[src/rtl/isi_frame_capture.sv]
// isi_frame_capture: image-sensor capture stage.
// On a start pulse it raises the frame request, stores NUM_PIX strobed pixels
// into an internal buffer and pulses out_ISI_finished for one cycle.
// Two independent registered read ports: processor readback and accelerator fetch.
// Optional feature macro: ISI_TIMEOUT_EN enables a strobe watchdog that aborts a
// stalled capture and raises the sticky out_error flag.
module isi_frame_capture #(
  parameter int PIX_W       = 9,
  parameter int NUM_PIX     = 64,
  parameter int ADDR_W      = 6,
  parameter int TIMEOUT_CYC = 1024
) (
  input  logic              in_clk,
  input  logic              in_rst,
  input  logic              in_ISI_start,
  input  logic              in_img_sensor_done,
  input  logic [PIX_W-1:0]  in_ISI_data_read,
  output logic              out_frame_capture,
  output logic              out_ISI_finished,
  input  logic [ADDR_W-1:0] in_proc_addr,
  output logic [PIX_W-1:0]  out_proc_data,
  input  logic [ADDR_W-1:0] in_acc_addr,
  output logic [PIX_W-1:0]  out_acc_data,
  output logic              out_busy,
  output logic              out_error
);

  typedef enum logic [1:0] {S_IDLE, S_CAPTURE, S_FINISH} state_t;

  state_t            r_state;
  logic [ADDR_W-1:0] r_wr_ptr;
  logic [PIX_W-1:0]  r_buf [NUM_PIX];

  logic w_wr_en;
  logic w_last;
  logic w_timeout;

  assign w_wr_en = (r_state == S_CAPTURE) && in_img_sensor_done;
  assign w_last  = (r_wr_ptr == ADDR_W'(NUM_PIX - 1));

`ifdef ISI_TIMEOUT_EN
  localparam int WD_W = (TIMEOUT_CYC > 1) ? $clog2(TIMEOUT_CYC) : 1;
  logic [WD_W-1:0] r_wd;
  logic            r_error;

  // Count consecutive strobe-less capture cycles; expiry aborts the frame.
  assign w_timeout = (r_state == S_CAPTURE) && !in_img_sensor_done &&
                     (r_wd == WD_W'(TIMEOUT_CYC - 1));

  // Watchdog counter and sticky error flag, cleared by an accepted start.
  always_ff @(posedge in_clk) begin
    if (in_rst) begin
      r_wd    <= '0;
      r_error <= 1'b0;
    end else if (r_state == S_IDLE && in_ISI_start) begin
      r_wd    <= '0;
      r_error <= 1'b0;
    end else if (r_state == S_CAPTURE) begin
      if (in_img_sensor_done || w_timeout) r_wd <= '0;
      else                                 r_wd <= r_wd + WD_W'(1);
      if (w_timeout) r_error <= 1'b1;
    end else begin
      r_wd <= '0;
    end
  end

  assign out_error = r_error;
`else
  assign w_timeout = 1'b0;
  assign out_error = 1'b0;
`endif

  // Capture FSM with registered control outputs.
  always_ff @(posedge in_clk) begin
    if (in_rst) begin
      r_state           <= S_IDLE;
      r_wr_ptr          <= '0;
      out_frame_capture <= 1'b0;
      out_ISI_finished  <= 1'b0;
      out_busy          <= 1'b0;
    end else begin
      out_ISI_finished <= 1'b0;
      case (r_state)
        S_IDLE: begin
          if (in_ISI_start) begin
            r_state           <= S_CAPTURE;
            r_wr_ptr          <= '0;
            out_frame_capture <= 1'b1;
            out_busy          <= 1'b1;
          end
        end
        S_CAPTURE: begin
          if (in_img_sensor_done) begin
            r_wr_ptr <= r_wr_ptr + ADDR_W'(1);
            if (w_last) begin
              // Last word: finished is high during the FINISH cycle.
              r_state           <= S_FINISH;
              out_frame_capture <= 1'b0;
              out_busy          <= 1'b0;
              out_ISI_finished  <= 1'b1;
            end
          end else if (w_timeout) begin
            r_state           <= S_IDLE;
            out_frame_capture <= 1'b0;
            out_busy          <= 1'b0;
          end
        end
        S_FINISH: r_state <= S_IDLE;
        default:  r_state <= S_IDLE;
      endcase
    end
  end

  // Pixel buffer; reset clears every word so a fresh frame reads back zeros.
  always_ff @(posedge in_clk) begin
    if (in_rst) begin
      for (int i = 0; i < NUM_PIX; i++) r_buf[i] <= '0;
    end else if (w_wr_en) begin
      r_buf[r_wr_ptr] <= in_ISI_data_read;
    end
  end

  // Registered read ports; same-cycle write is not visible (read-before-write).
  always_ff @(posedge in_clk) begin
    if (in_rst) begin
      out_proc_data <= '0;
      out_acc_data  <= '0;
    end else begin
      out_proc_data <= r_buf[in_proc_addr];
      out_acc_data  <= r_buf[in_acc_addr];
    end
  end

endmodule
[config.mk]
export PLATFORM = asap7
export DESIGN_NAME = isi_frame_capture
export DESIGN_NICKNAME = d
export VERILOG_FILES = /design/src/rtl/isi_frame_capture.sv
export SDC_FILE = /design/constraint.sdc
export NUM_CORES = 1
export LEC_CHECK = 0
export BUFFER_PORTS_ARGS = -buffer_cell BUFx2_ASAP7_75t_R
export CORE_UTILIZATION = 61
export CORNER = TC
export CTS_CLUSTER_SIZE = 14
export DETAILED_ROUTE_END_ITERATION = 16
export GPL_TIMING_DRIVEN = 0
export PLACE_DENSITY = 0.9
export SYNTH_ARGS = -nofsm -noshare
export SYNTH_HDL_FRONTEND = slang
export SYNTH_SLANG_ARGS = --single-unit
[constraint.sdc]
# times in ps, capacitances in fF
create_clock -name in_clk -period 380 [get_ports in_clk]
set_clock_uncertainty 10 [all_clocks]
set_input_delay 38 -clock in_clk [delete_from_list [all_inputs] [get_ports in_clk]]
set_output_delay 38 -clock in_clk [all_outputs]
set_load 5 [all_outputs]
# [After elaboration in Yosys (flattened, before gate mapping)]
# Memory sizes are Yosys's and may differ from the RTL's. A register that Yosys moved wholly into a read port is not among the register bits.
# Cells that the tools add are included.
[totals] regBits=10 latch_bits=0 ram_bits=576 rom_bits=0 in_bits=25 output_inout_bits=22 word_cells=41 mem_count=1
[op_classes] add_sub_neg=1 multipliers=0 div_mod_pow=0 order_cmp=0 eq_ne=5 shifts=0 n_mux=20 bitwise=2 reduce_logical=8
[memory_table] name="r_buf" depth=64 width=9 rd=2 rd_ports_with_merged_regs=2 wr=64 line_no="32" text="logic [PIX_W-1:0] r_buf [NUM_PIX];"
[ops] operator="$mux 6" n=3
[ops] operator="$pmux 6 s2" n=1
[ops] operator="$mux 1" n=10
[ops] operator="$mux 9" n=1
[ops] operator="$reduce_or 9->1" n=1
[ops] operator="$add 6x1->6 const B" n=1
[ops] operator="$eq 6x6->1 const B" n=1
[ops] operator="$mux 2" n=3
[ops] operator="$ne 2x2->1 const B" n=3
[ops] operator="$reduce_and 3->1" n=2
[ops] operator="$pmux 2 s2" n=1
[ops] operator="$reduce_and 4->1" n=1
[ops] operator="$reduce_or 3->1" n=1
[ops] operator="$eq 2x1->1 const B" n=1
[ops] operator="$logic_not 2->1" n=1
[ops] operator="$not 1->1" n=2
[ops] operator="$pmux 1 s2" n=1
[ops] operator="$reduce_bool 2->1" n=1
[ops] operator="$logic_and 1x1->1" n=1

# [Logic depth before layout (Yosys ltp)]
# Gate-level depths: netlist of the first run.
[depth] depth_word=7 depth_mapped=11 mapped_depth_nobuf=6

# [Worst setup path before layout of the first run]
# Ideal clock, no wire load.
[synth_path] path_kind="register to register" start="reg r_state[0]" end="mem r_buf[42][8]" setup_ps=18.0 arrival_time_ps=302.1 t_required_ps=352.0 setup_slack_ps=49.9 path_stages_with_launch=11 n_path_buf=4 period_less_slack_ps=330.1 path_cell_list="DFFHQNx1 NOR2x1 AND3x2 BUFx6f AND3x2 BUFx12f BUFx12f NAND2x2 BUFx6f OAI21x1 OA21x2"
[synth_lines] element="start: declaration" line_no="30" text="state_t r_state;"
[synth_lines] element="start signal: assignment" line_no="76" text="r_state <= S_IDLE;"
[synth_lines] element="start signal: assignment" line_no="86" text="r_state <= S_CAPTURE;"
[synth_lines] element="start signal: assignment" line_no="97" text="r_state <= S_FINISH;"
[synth_lines] element="end: declaration" line_no="32"

==> results.md, run 1 <==
- RePlAce Congestion: 0.9333
- DP Wirelength: 15350 um
- # clock sinks: 604
- Sequential Power Share: 0.471
- Least-Margin Pin Slew: 136.7 ps
- Vias: 49467
- Tmin final: 392.4 ps
- Buf/Inv on CP: 4
- Synth Net Count: 4233
- Final WL: 21300 um
- First-pass iteration count of the detailed router: 7
- Max Cap Viol: 0
- Crit path top cell by count: BUFx2
- Setup TNS: -117.8 ps
- Clock power share: 0.388
- Max Slew Vio Count: 0
- Power share of the combinational group: 0.141
- Crit path capture type: flip-flop
- Die X: 31.08 um
- M4 WL: 4952 um
- FF/Latch Area: 176.1 um^2
- Number of global-route vias before repair: 39708
- Initial DRC count: 2420
- CTS Buf Count: 49
- Share of cells above drive strength 1: 0.3843
- DR vias/cell: 10.78
- Overflow after GRT: 0
- Multi-input gate area: 289.9 um^2
- FP Rows: 107
- CP startpoint kind: flip-flop
- TritonCTS clock tree: done
- First-pass GRT wire length: 27970 um
- CTS root buf: BUFx8
- Setup violations, final: 17
- Reg clk slew, reported paths: 14 ps
- Slowest-stage cell, CP: NAND2x1
- CTS H-tree lvls: 2
- Fillers: 4201
- Die H: 31.08 um
- Area Growth Syn to Fin: 5.635%
- PD cells: 7453 mW/mm^2
- Internal Power: 2.941 mW
- Warnings, synthesis: 1
- Psw: 1.119 mW
- Top-Level Pins: 47
- Routed length on M2: 4736 um
- Count of final hold-check violations: 0
- CP delay by family, top: buffers and inverters
- Yosys reg bits: 604
- Routed WL per cell: 4.642 um
- VDD IR-drop max: 4.218 mV
- Remaining DRCs: 0
- Sw Share: 0.2756
- Fmax achieved: 2548 MHz
- Post-synth cell types: 37
- Period utilisation layout: 1.033
- CP cell instances: BUFx2 > INVx1 > AND5x1 > BUFx3 > NAND2x1 > BUFx2 > OA21x2
- Global-route usage over all layers: 0.2510
- Slowest cell delay on critical path: 82 ps
- Fin worst setup slack: -12.43 ps
- Crit path DAT: 469 ps
- HP Class: input port to flip-flop
- RSZ-0062 raised after global routing: yes
- Max Root-Sink Buffers: 3
- Seq/Total Area, Yosys: 0.3415
- Hold slack: 3.103 ps
- Core ar.: 837.8 um^2
- Tot Pwr: 4.060 mW
- Syn Inst Count: 4208
- Critical path required time: 456 ps
- Largest net degree at the start of global routing: 19
- Ant. Diodes: 0
- Setup Crit Path Kind: flip-flop to flip-flop
- Final antenna-violating net count: 0
- Initial core utilization: 0.6156
- Largest fanout on the critical path: 10
- Max transition margin: 0.5727
- Pleak: 556.7 nW
- Die ar.: 965.7 um^2
- PortBufs: 30
- Synthesized area per cell: 0.1226 um^2
- WL M3: 8366 um
- Status: finished, violations left
- Nets@finish: 4344
- Worst skew pair latency: 110 ps
- Final core occ: 0.6503
- Cell Area, Synth: 515.7 um^2
- Failing checks: negative setup slack
through the flow:
step | setup slack [ps] | cell area [um^2] | cells
5_1_grt | -9.590 | 544.8 | 4588
6_report | -12.43 | 544.8 | 4588
2_1_floorplan | 49.91 | 515.7 | 4208
3_5_place_dp | -35.00 | 525.7 | 4506
3_3_place_gp | -32.78 | 525.7 | 4506
4_1_cts | -20.91 | 543.8 | 4582
cell usage in the layout, fill, tap and decap left out, types with 33 or more instances in the layout:
cell,n
AO21x1,261
NOR2x1,125
AO32x1,120
OR5x1,35
NAND2x2,33
BUFx2,449
BUFx3,52
INVx1,341
OR4x1,104
DFFHQNx1,604
OA211x2,424
OR3x1,44
OA21x2,573
OAI21x1,456
BUFx16f,45
AND2x2,40
NAND2x1,494
sequential cells by signal, indices dropped and copies added (netlist names):
register / flops
out_busy: 1
r_state: 2
out_ISI_finished: 1
out_acc_data: 9
out_proc_data: 9
r_buf: 576
r_wr_ptr: 6
cell families (layout without fill, tap and decap cells):
family / Yosys count / count (layout) / share of synthesized area
flops: 604 / 604 / 0.3415
buf+inv: 801 / 913 / 0.09734
compound gates: 1869 / 1869 / 0.3933
simple gates: 933 / 933 / 0.1678
other cells: 1 / 1 / 0.00008482
path summary, 6_finish.rpt:
path,from,end,slack [ps],cells after the start
worst max-delay path,r_wr_ptr[0]$_SDFFE_PP0P_,r_buf[21][8]$_SDFFCE_PN0P_,-12,7
worst min-delay path,in_ISI_start,r_wr_ptr[0]$_SDFFE_PP0P_,3,6
worst max register to register,r_wr_ptr[0]$_SDFFE_PP0P_,r_buf[21][8]$_SDFFCE_PN0P_,-12,7
worst min register to register,r_buf[42][1]$_SDFFCE_PN0P_,r_buf[42][1]$_SDFFCE_PN0P_,57,2
what timing repair did:
item | CTS | global route
setup buffers | 0 | 6
setup endpoints to repair | 102 | 66
endpoints found under the hold margin | 51 | 0
pin swaps | 0 | 2
resized for setup | 6 | 8
hold buffers | 25 | 0
area by class of cell:
type	instances	area share
plain buffers	455	0.06434
clock buffers	50	0.02810
clock inverters	2	0.001338
inverters	345	0.02783
multi-input cells	2802	0.5322
flip-flops and latches	604	0.3233
well taps	268	0.01435
tie cells	1	0.00008029
repair buffers	61	0.008431
worst min-delay path, cell delays in order:
cell	delay, ps
BUFx2	13
BUFx2	17
BUFx2	20
OAI21x1	9
AO32x1	18
AND2x2	18
power by group through the flow:
stage	combinational, mW	sequential [mW]	clock (mW)
finish	0.573	1.91	1.58
global route	0.548	1.91	1.60
CTS	0.525	1.91	1.54
detailed placement	0.518	1.97	0
global placement	0.515	1.97	0
floorplan	0.365	1.96	0
synthesized netlist by cell type, drive strengths merged:
library cell  number  share of area
DFFHQN           604           0.34
OA21             573           0.11
NAND2            527          0.092
BUF              456          0.068
OAI21            456           0.10
OA211            424          0.096
INV              345          0.029
AO21             261          0.044
NOR2             127          0.022
AO32             120          0.027
OR4              104          0.021
OR3               44         0.0075
AND2              41         0.0071
OR5               35         0.0079
AND4              26         0.0051
AO22              17         0.0044
AND3              16         0.0028
AND5               9         0.0020
AOI22              8         0.0023
AO33               4         0.0011
OR2                4        0.00068
AO221              3        0.00085
AOI21              2        0.00045
AOI211             1        0.00034
TIELO              1       0.000085
metal layers:
layer	share of wire	track usage	vias to the layer above
M1	-	-	15071
M2	0.22	0.4563	23805
M3	0.39	0.4350	7347
M4	0.23	0.1984	2472
M5	0.12	0.1604	700
M6	0.032	0.01196	72
M7	0.0034	0.001496	-
Note: power is estimated with default switching activity, not from simulation.
==> run 2, diff against run 1 <==
- BUFFER_PORTS_ARGS: -buffer_cell BUFx2_ASAP7_75t_R -> default
- CORE_ASPECT_RATIO: default -> 1.2
- DONT_BUFFER_PORTS: default -> 1
- PLACE_DENSITY: 0.9 -> 0.89
==> run 2 against run 1 <==
  * The flow still finishes with violations (negative setup slack)
  * Flip-flop and latch count unchanged
  * Final cell count rose by 0.33%
  * Maximum frequency increased by 2.2%
  * Clock power barely moved
  * Critical path depth increased by 1
  * Non-clock buffer count down 11
  * Cell area hardly changed
  * Setup slack improved by 8.4 ps
  * Critical path type unchanged
  * Critical endpoint is now r_buf[21][7]$_SDFFCE_PN0P_
==> results.md, run 2 (synthesized netlist as in run 1, its figures left out) <==
- RePlAce Congestion: 0.9019
- Max Root-Sink Buffers: 3
- CP startpoint kind: flip-flop
- Number of global-route vias before repair: 39797
- First-pass iteration count of the detailed router: 7
- Setup violations, final: 6
- # clock sinks: 604
- PD cells: 7438 mW/mm^2
- Worst r2r path cells: 8
- Worst reg2reg path endpoint: r_buf[21][7]$_SDFFCE_PN0P_
- Global-route usage over all layers: 0.2507
- Top-Level Pins: 47
- Count of final hold-check violations: 0
- CTS H-tree lvls: 2
- Top reg by flops: r_buf
- Die H: 33.85 um
- Max Cap Viol: 0
- DR vias/cell: 10.56
- Fillers: 4215
- Final antenna-violating net count: 0
- HP Class: input port to flip-flop
- Hold Startpoint: in_ISI_start
- Crit path capture type: flip-flop
- Routed WL per cell: 4.636 um
- Hold depth: 5
- Buf/Inv on CP: 4
- Initial DRC count: 2147
- Die X: 28.54 um
- Slowest cell delay on critical path: 57 ps
- FF-to-FF Start: r_wr_ptr[0]$_SDFFE_PP0P_
- Largest regs: r_buf: 576 flops, out_acc_data: 9 flops, out_proc_data: 9 flops
- Psw: 1.124 mW
- Setup TNS: -6.987 ps
- FP Rows: 117
- Sw Share: 0.2775
- Flop2flop setup slack: -4 ps
- Max reg flops: 576
- Remaining DRCs: 0
- RSZ-0062 raised after global routing: yes
- Slowest-stage cell, CP: NAND2x1
- Internal Power: 2.927 mW
- Die ar.: 966.1 um^2
- CTS root buf: BUFx8
- Setup Crit Path Kind: flip-flop to flip-flop
- Final Instance Count excl. Fillers: 4603
- CP cell instances: BUFx2 > INVx1 > AND5x1 > BUFx3 > NAND2x1 > BUFx2 > OAI21x1 > OA21x2
- Tmin final: 384.0 ps
- Share of cells above drive strength 1: 0.3824
- Worst skew pair latency: 111 ps
- Ant. Diodes: 0
- Nets@finish: 4333
- Overflow after GRT: 0
- Hold Path End: r_state[0]$_SDFFE_PP0P_
- GR peak layer: M3
- Placement Setup Slack: -35.16 ps
- Status: finished, violations left
- Crit path DAT: 465 ps
- Inst Count DP: 4501
- Vias: 48594
- Largest fanout on the critical path: 10
- VDD IR-drop max: 6.943 mV
- Least-Margin Pin Slew: 128.4 ps
- Power share of the combinational group: 0.139
- DP Wirelength: 15330 um
- Initial core utilization: 0.6157
- Critical path required time: 461 ps
- Multi-input gate area: 289.8 um^2
- First-pass GRT wire length: 28160 um
- Period utilisation layout: 1.010
- PortBufs: 0
- Pleak: 555.7 nW
- Most frequent cells in the layout: 604 x DFFHQNx1, 573 x OA21x2, 496 x NAND2x1, 456 x OAI21x1, 438 x BUFx2
- Failing checks: negative setup slack
- M3 usage: 0.4453
- Clock power share: 0.389
- Core ar.: 837.6 um^2
- TritonCTS clock tree: done
- Max transition margin: 0.5986
- Fmax achieved: 2604 MHz
- Area Growth Syn to Fin: 5.637%
- Fin worst setup slack: -3.985 ps
- CP delay by family, top: buffers and inverters
- Reg clk slew, reported paths: 15 ps
- M4 global-route usage: 0.1762
- CTS Buf Count: 49
- Commonest non-fill, non-tap cell in the layout: DFFHQNx1
- GR Layer Usage M2: 0.4375
- Sequential Power Share: 0.472
- Crit path top cell by count: BUFx2
- FF/Latch Area: 176.1 um^2
- Max Slew Vio Count: 0
- Final WL: 21340 um
- Largest net degree at the start of global routing: 15
## run 2: through the flow
step           cell area (um^2)  hold slack, ps  utilization  total power [mW]
2_1_floorplan             515.7           55.27            -             2.330
3_3_place_gp              524.3           56.93       0.6259             2.469
3_5_place_dp              524.3           57.11       0.6259             2.471
4_1_cts                   544.2         0.04581       0.6497             3.983
5_1_grt                   544.8           3.617       0.6504             4.061
6_report                  544.8           7.542       0.6504             4.052
## run 2: worst max path at each step
stage                             start                    endpoint  slack (ps)  depth (start not counted)
2_1_floorplan   r_state[0]$_SDFFE_PP0P_  r_buf[42][8]$_SDFFCE_PN0P_          50                         10
3_3_place_gp    r_state[0]$_SDFFE_PP0P_  r_buf[40][7]$_SDFFCE_PN0P_         -33                          7
3_5_place_dp    r_state[0]$_SDFFE_PP0P_  r_buf[40][7]$_SDFFCE_PN0P_         -35                          7
4_1_cts        r_wr_ptr[5]$_SDFFE_PP0P_  r_buf[37][7]$_SDFFCE_PN0P_         -23                          7
5_1_grt        r_wr_ptr[0]$_SDFFE_PP0P_  r_buf[21][7]$_SDFFCE_PN0P_         -12                          8
6_report       r_wr_ptr[0]$_SDFFE_PP0P_  r_buf[21][7]$_SDFFCE_PN0P_          -4                          8
## run 2: worst min-delay path: stages
cell and delay [ps]:
BUFx2 15, BUFx2 19, AND2x2 20, OA21x2 22, OA21x2 22
## run 2: final cells by class
class | count | area share
well taps | 293 | 0.01568
plain buffers | 455 | 0.06434
flip-flops and latches | 604 | 0.3233
clock buffers | 49 | 0.02751
repair buffers | 50 | 0.006958
inverters | 345 | 0.02783
tie cells | 1 | 0.00008029
multi-input cells | 2802 | 0.5320
clock inverters | 4 | 0.002302
## run 2: power groups by stage
stage	Combinational (mW)	Clock, mW	Sequential, mW
finish	0.565	1.58	1.91
global route	0.542	1.61	1.91
CTS	0.519	1.55	1.91
detailed placement	0.506	0	1.97
global placement	0.504	0	1.97
floorplan	0.365	0	1.96
## run 2: timing repair
item	4_1_cts	5_1_grt
pin swaps	2	8
gates resized for setup	5	7
hold buffers	44	0
endpoints found under the setup margin	91	71
endpoints found under the hold margin	64	0
setup buffers	2	4
## run 2: metal layers
layer	wire [um]	up-vias	share of wire
M7	153	-	0.0072
M2	4657	23473	0.22
M6	655	90	0.031
M1	-	15050	-
M3	8588	6905	0.40
M5	2783	651	0.13
M4	4499	2425	0.21
==> run 3, diff against run 2 <==
- CORE_UTILIZATION: 61 -> 58
- PLACE_DENSITY: 0.89 -> default
- PLACE_DENSITY_LB_ADDON: default -> 0.15
- clock period: 380 -> 340 ps (I/O delays scaled with it)
==> run 3 against run 2 <==
  * Combinational power rose by 12%
  * Utilization shrank 2.4 points
  * Highest routed layer unchanged
  * The run now ends clean
  * Flip-flop and latch count stayed put
  * Worst hold slack got worse by 0.92 ps
  * Clock power rose by 11%
  * Die area rose by 4.8%
  * First-iteration DRC count down 15%
  * Largest cell class unchanged
==> results.md, run 3 (synthesized netlist as in run 1, its figures left out) <==
- PD cells: 8216 mW/mm^2
- Critical path required time: 418 ps
- Pleak: 570.0 nW
- Routed WL per cell: 4.810 um
- Largest fanout on the critical path: 10
- Overflow after GRT: 0
- Count of final hold-check violations: 0
- Max Cap Viol: 0
- Final antenna-violating net count: 0
- Least-Margin Pin Slew: 131.3 ps
- Top-Level Pins: 47
- Die X: 29.22 um
- First-pass iteration count of the detailed router: 9
- Number of global-route vias before repair: 38631
- RSZ-0062 raised after global routing: yes
- Max Root-Sink Buffers: 3
- Remaining DRCs: 0
- CTS Buf Count: 49
- Max Slew Vio Count: 0
- Initial core utilization: 0.5860
- M4 WL: 4435 um
- # clock sinks: 604
- Status: complete, no violations
- CP startpoint kind: flip-flop
- Die H: 34.66 um
- Commonest non-fill, non-tap cell in the layout: DFFHQNx1
- Final Instance Count excl. Fillers: 4645
- VDD IR-drop max: 7.624 mV
- HP Class: input port to flip-flop
- WL M3: 9332 um
- Share of cells above drive strength 1: 0.3911
- DP Wirelength: 16260 um
- TritonCTS clock tree: done
- Ant. Diodes: 0
- Setup TNS: 0 ps
- Inst Count DP: 4509
- Tmin final: 339.8 ps
- Largest regs: r_buf: 576 flops, out_acc_data: 9 flops, out_proc_data: 9 flops
- Top reg by flops: r_buf
- Fmax achieved: 2943 MHz
- DR vias/cell: 10.30
- Max reg flops: 576
- Tot Pwr: 4.528 mW
- Setup violations, final: 0
- Crit path capture type: flip-flop
- Crit path DAT: 418 ps
- Reg clk slew, reported paths: 13 ps
- RePlAce Congestion: 0.8641
- Routed length on M2: 5641 um
- CTS H-tree lvls: 2
- Vias: 47832
- Fillers: 4891
- PortBufs: 0
- Setup Crit Path Kind: flip-flop to flip-flop
- Max transition margin: 0.5897
- Initial DRC count: 1815
- Period utilisation layout: 0.9995
- Most frequent cells in the layout: 604 x DFFHQNx1, 573 x OA21x2, 486 x NAND2x1, 456 x OAI21x1, 424 x OA211x2
- Core ar.: 880.0 um^2
- Area Growth Syn to Fin: 6.850%
- CTS root buf: BUFx8
- Nets@finish: 4367
- Worst skew pair latency: 115 ps
- Die ar.: 0.001013 mm^2
- Global-route usage over all layers: 0.2523
- First-pass GRT wire length: 28920 um
- Flop2flop setup slack: 0.2 ps
- FP Rows: 120
- Final WL: 22340 um
- Largest net degree at the start of global routing: 19
-- run 3: final timing paths --
path / start / cells after the start / endpoint
worst max-delay path: r_state[0]$_SDFFE_PP0P_ / 7 / r_buf[48][7]$_SDFFCE_PN0P_
worst max register to register: r_state[0]$_SDFFE_PP0P_ / 7 / r_buf[48][7]$_SDFFCE_PN0P_
worst min register to register: r_buf[32][7]$_SDFFCE_PN0P_ / 2 / r_buf[32][7]$_SDFFCE_PN0P_
worst min-delay path: in_acc_addr[3] / 4 / out_acc_data[6]$_SDFF_PP0_
-- run 3: through the flow --
stage | hold slack [ps] | setup slack [ps] | util | cell area (um^2)
after floorplan | 51.27 | 9.914 | - | 515.7
final | 6.618 | 0.1811 | 0.6261 | 551.0
after global placement | 55.83 | -80.27 | 0.5960 | 524.5
after CTS | 0.8499 | -0.2922 | 0.6241 | 549.3
after global routing | 2.581 | -2.084 | 0.6261 | 551.0
after detailed placement | 55.84 | -81.59 | 0.5960 | 524.5
-- run 3: repair_timing --
item                                   CTS  global route
setup buffers                           31            23
gates resized for setup                 83            10
hold buffers                            48             0
endpoints found under the hold margin   62             0
pin swaps                               13             6
cloned                                   5             0
setup endpoints to repair              518            91
-- run 3: final cells by class --
type | instances | area [um^2] | share of cell area
Multi-Input combinational cell | 2805 | 291.3 | 0.5287
Buffer | 432 | 34.58 | 0.06276
Inverter | 345 | 15.18 | 0.02754
Tap cell | 301 | 8.777 | 0.01593
Clock inverter | 4 | 1.254 | 0.002275
Sequential cell | 604 | 176.1 | 0.3196
Clock buffer | 49 | 14.99 | 0.02720
Tie cell | 1 | 0.04374 | 0.00007938
Timing Repair Buffer | 104 | 8.748 | 0.01588
-- run 3: where the power goes --
part | internal (mW) | leakage [nW] | switching, mW
Clock | 0.950 | 24.7 | 0.812
Sequential | 2.13 | 132 | 0.00400
Combinational | 0.192 | 413 | 0.439
-- run 3: routing by layer --
metal | global-route usage | share of wire | vias to the layer above
M1 | - | - | 15121
M2 | 0.4652 | 0.25 | 24464
M3 | 0.4547 | 0.42 | 6036
M4 | 0.1639 | 0.20 | 1746
M5 | 0.1468 | 0.099 | 373
M6 | 0.02384 | 0.022 | 92
M7 | 0.02102 | 0.010 | -
-- run 3: critical path, cell delays in order, from the launching register on --
cell and delay (ps):
DFFHQNx1 56, NOR2x1 31, AND5x2 72, BUFx6f 38
NAND2x2 29, BUFx3 38, OAI21x1 11, OA21x2 23
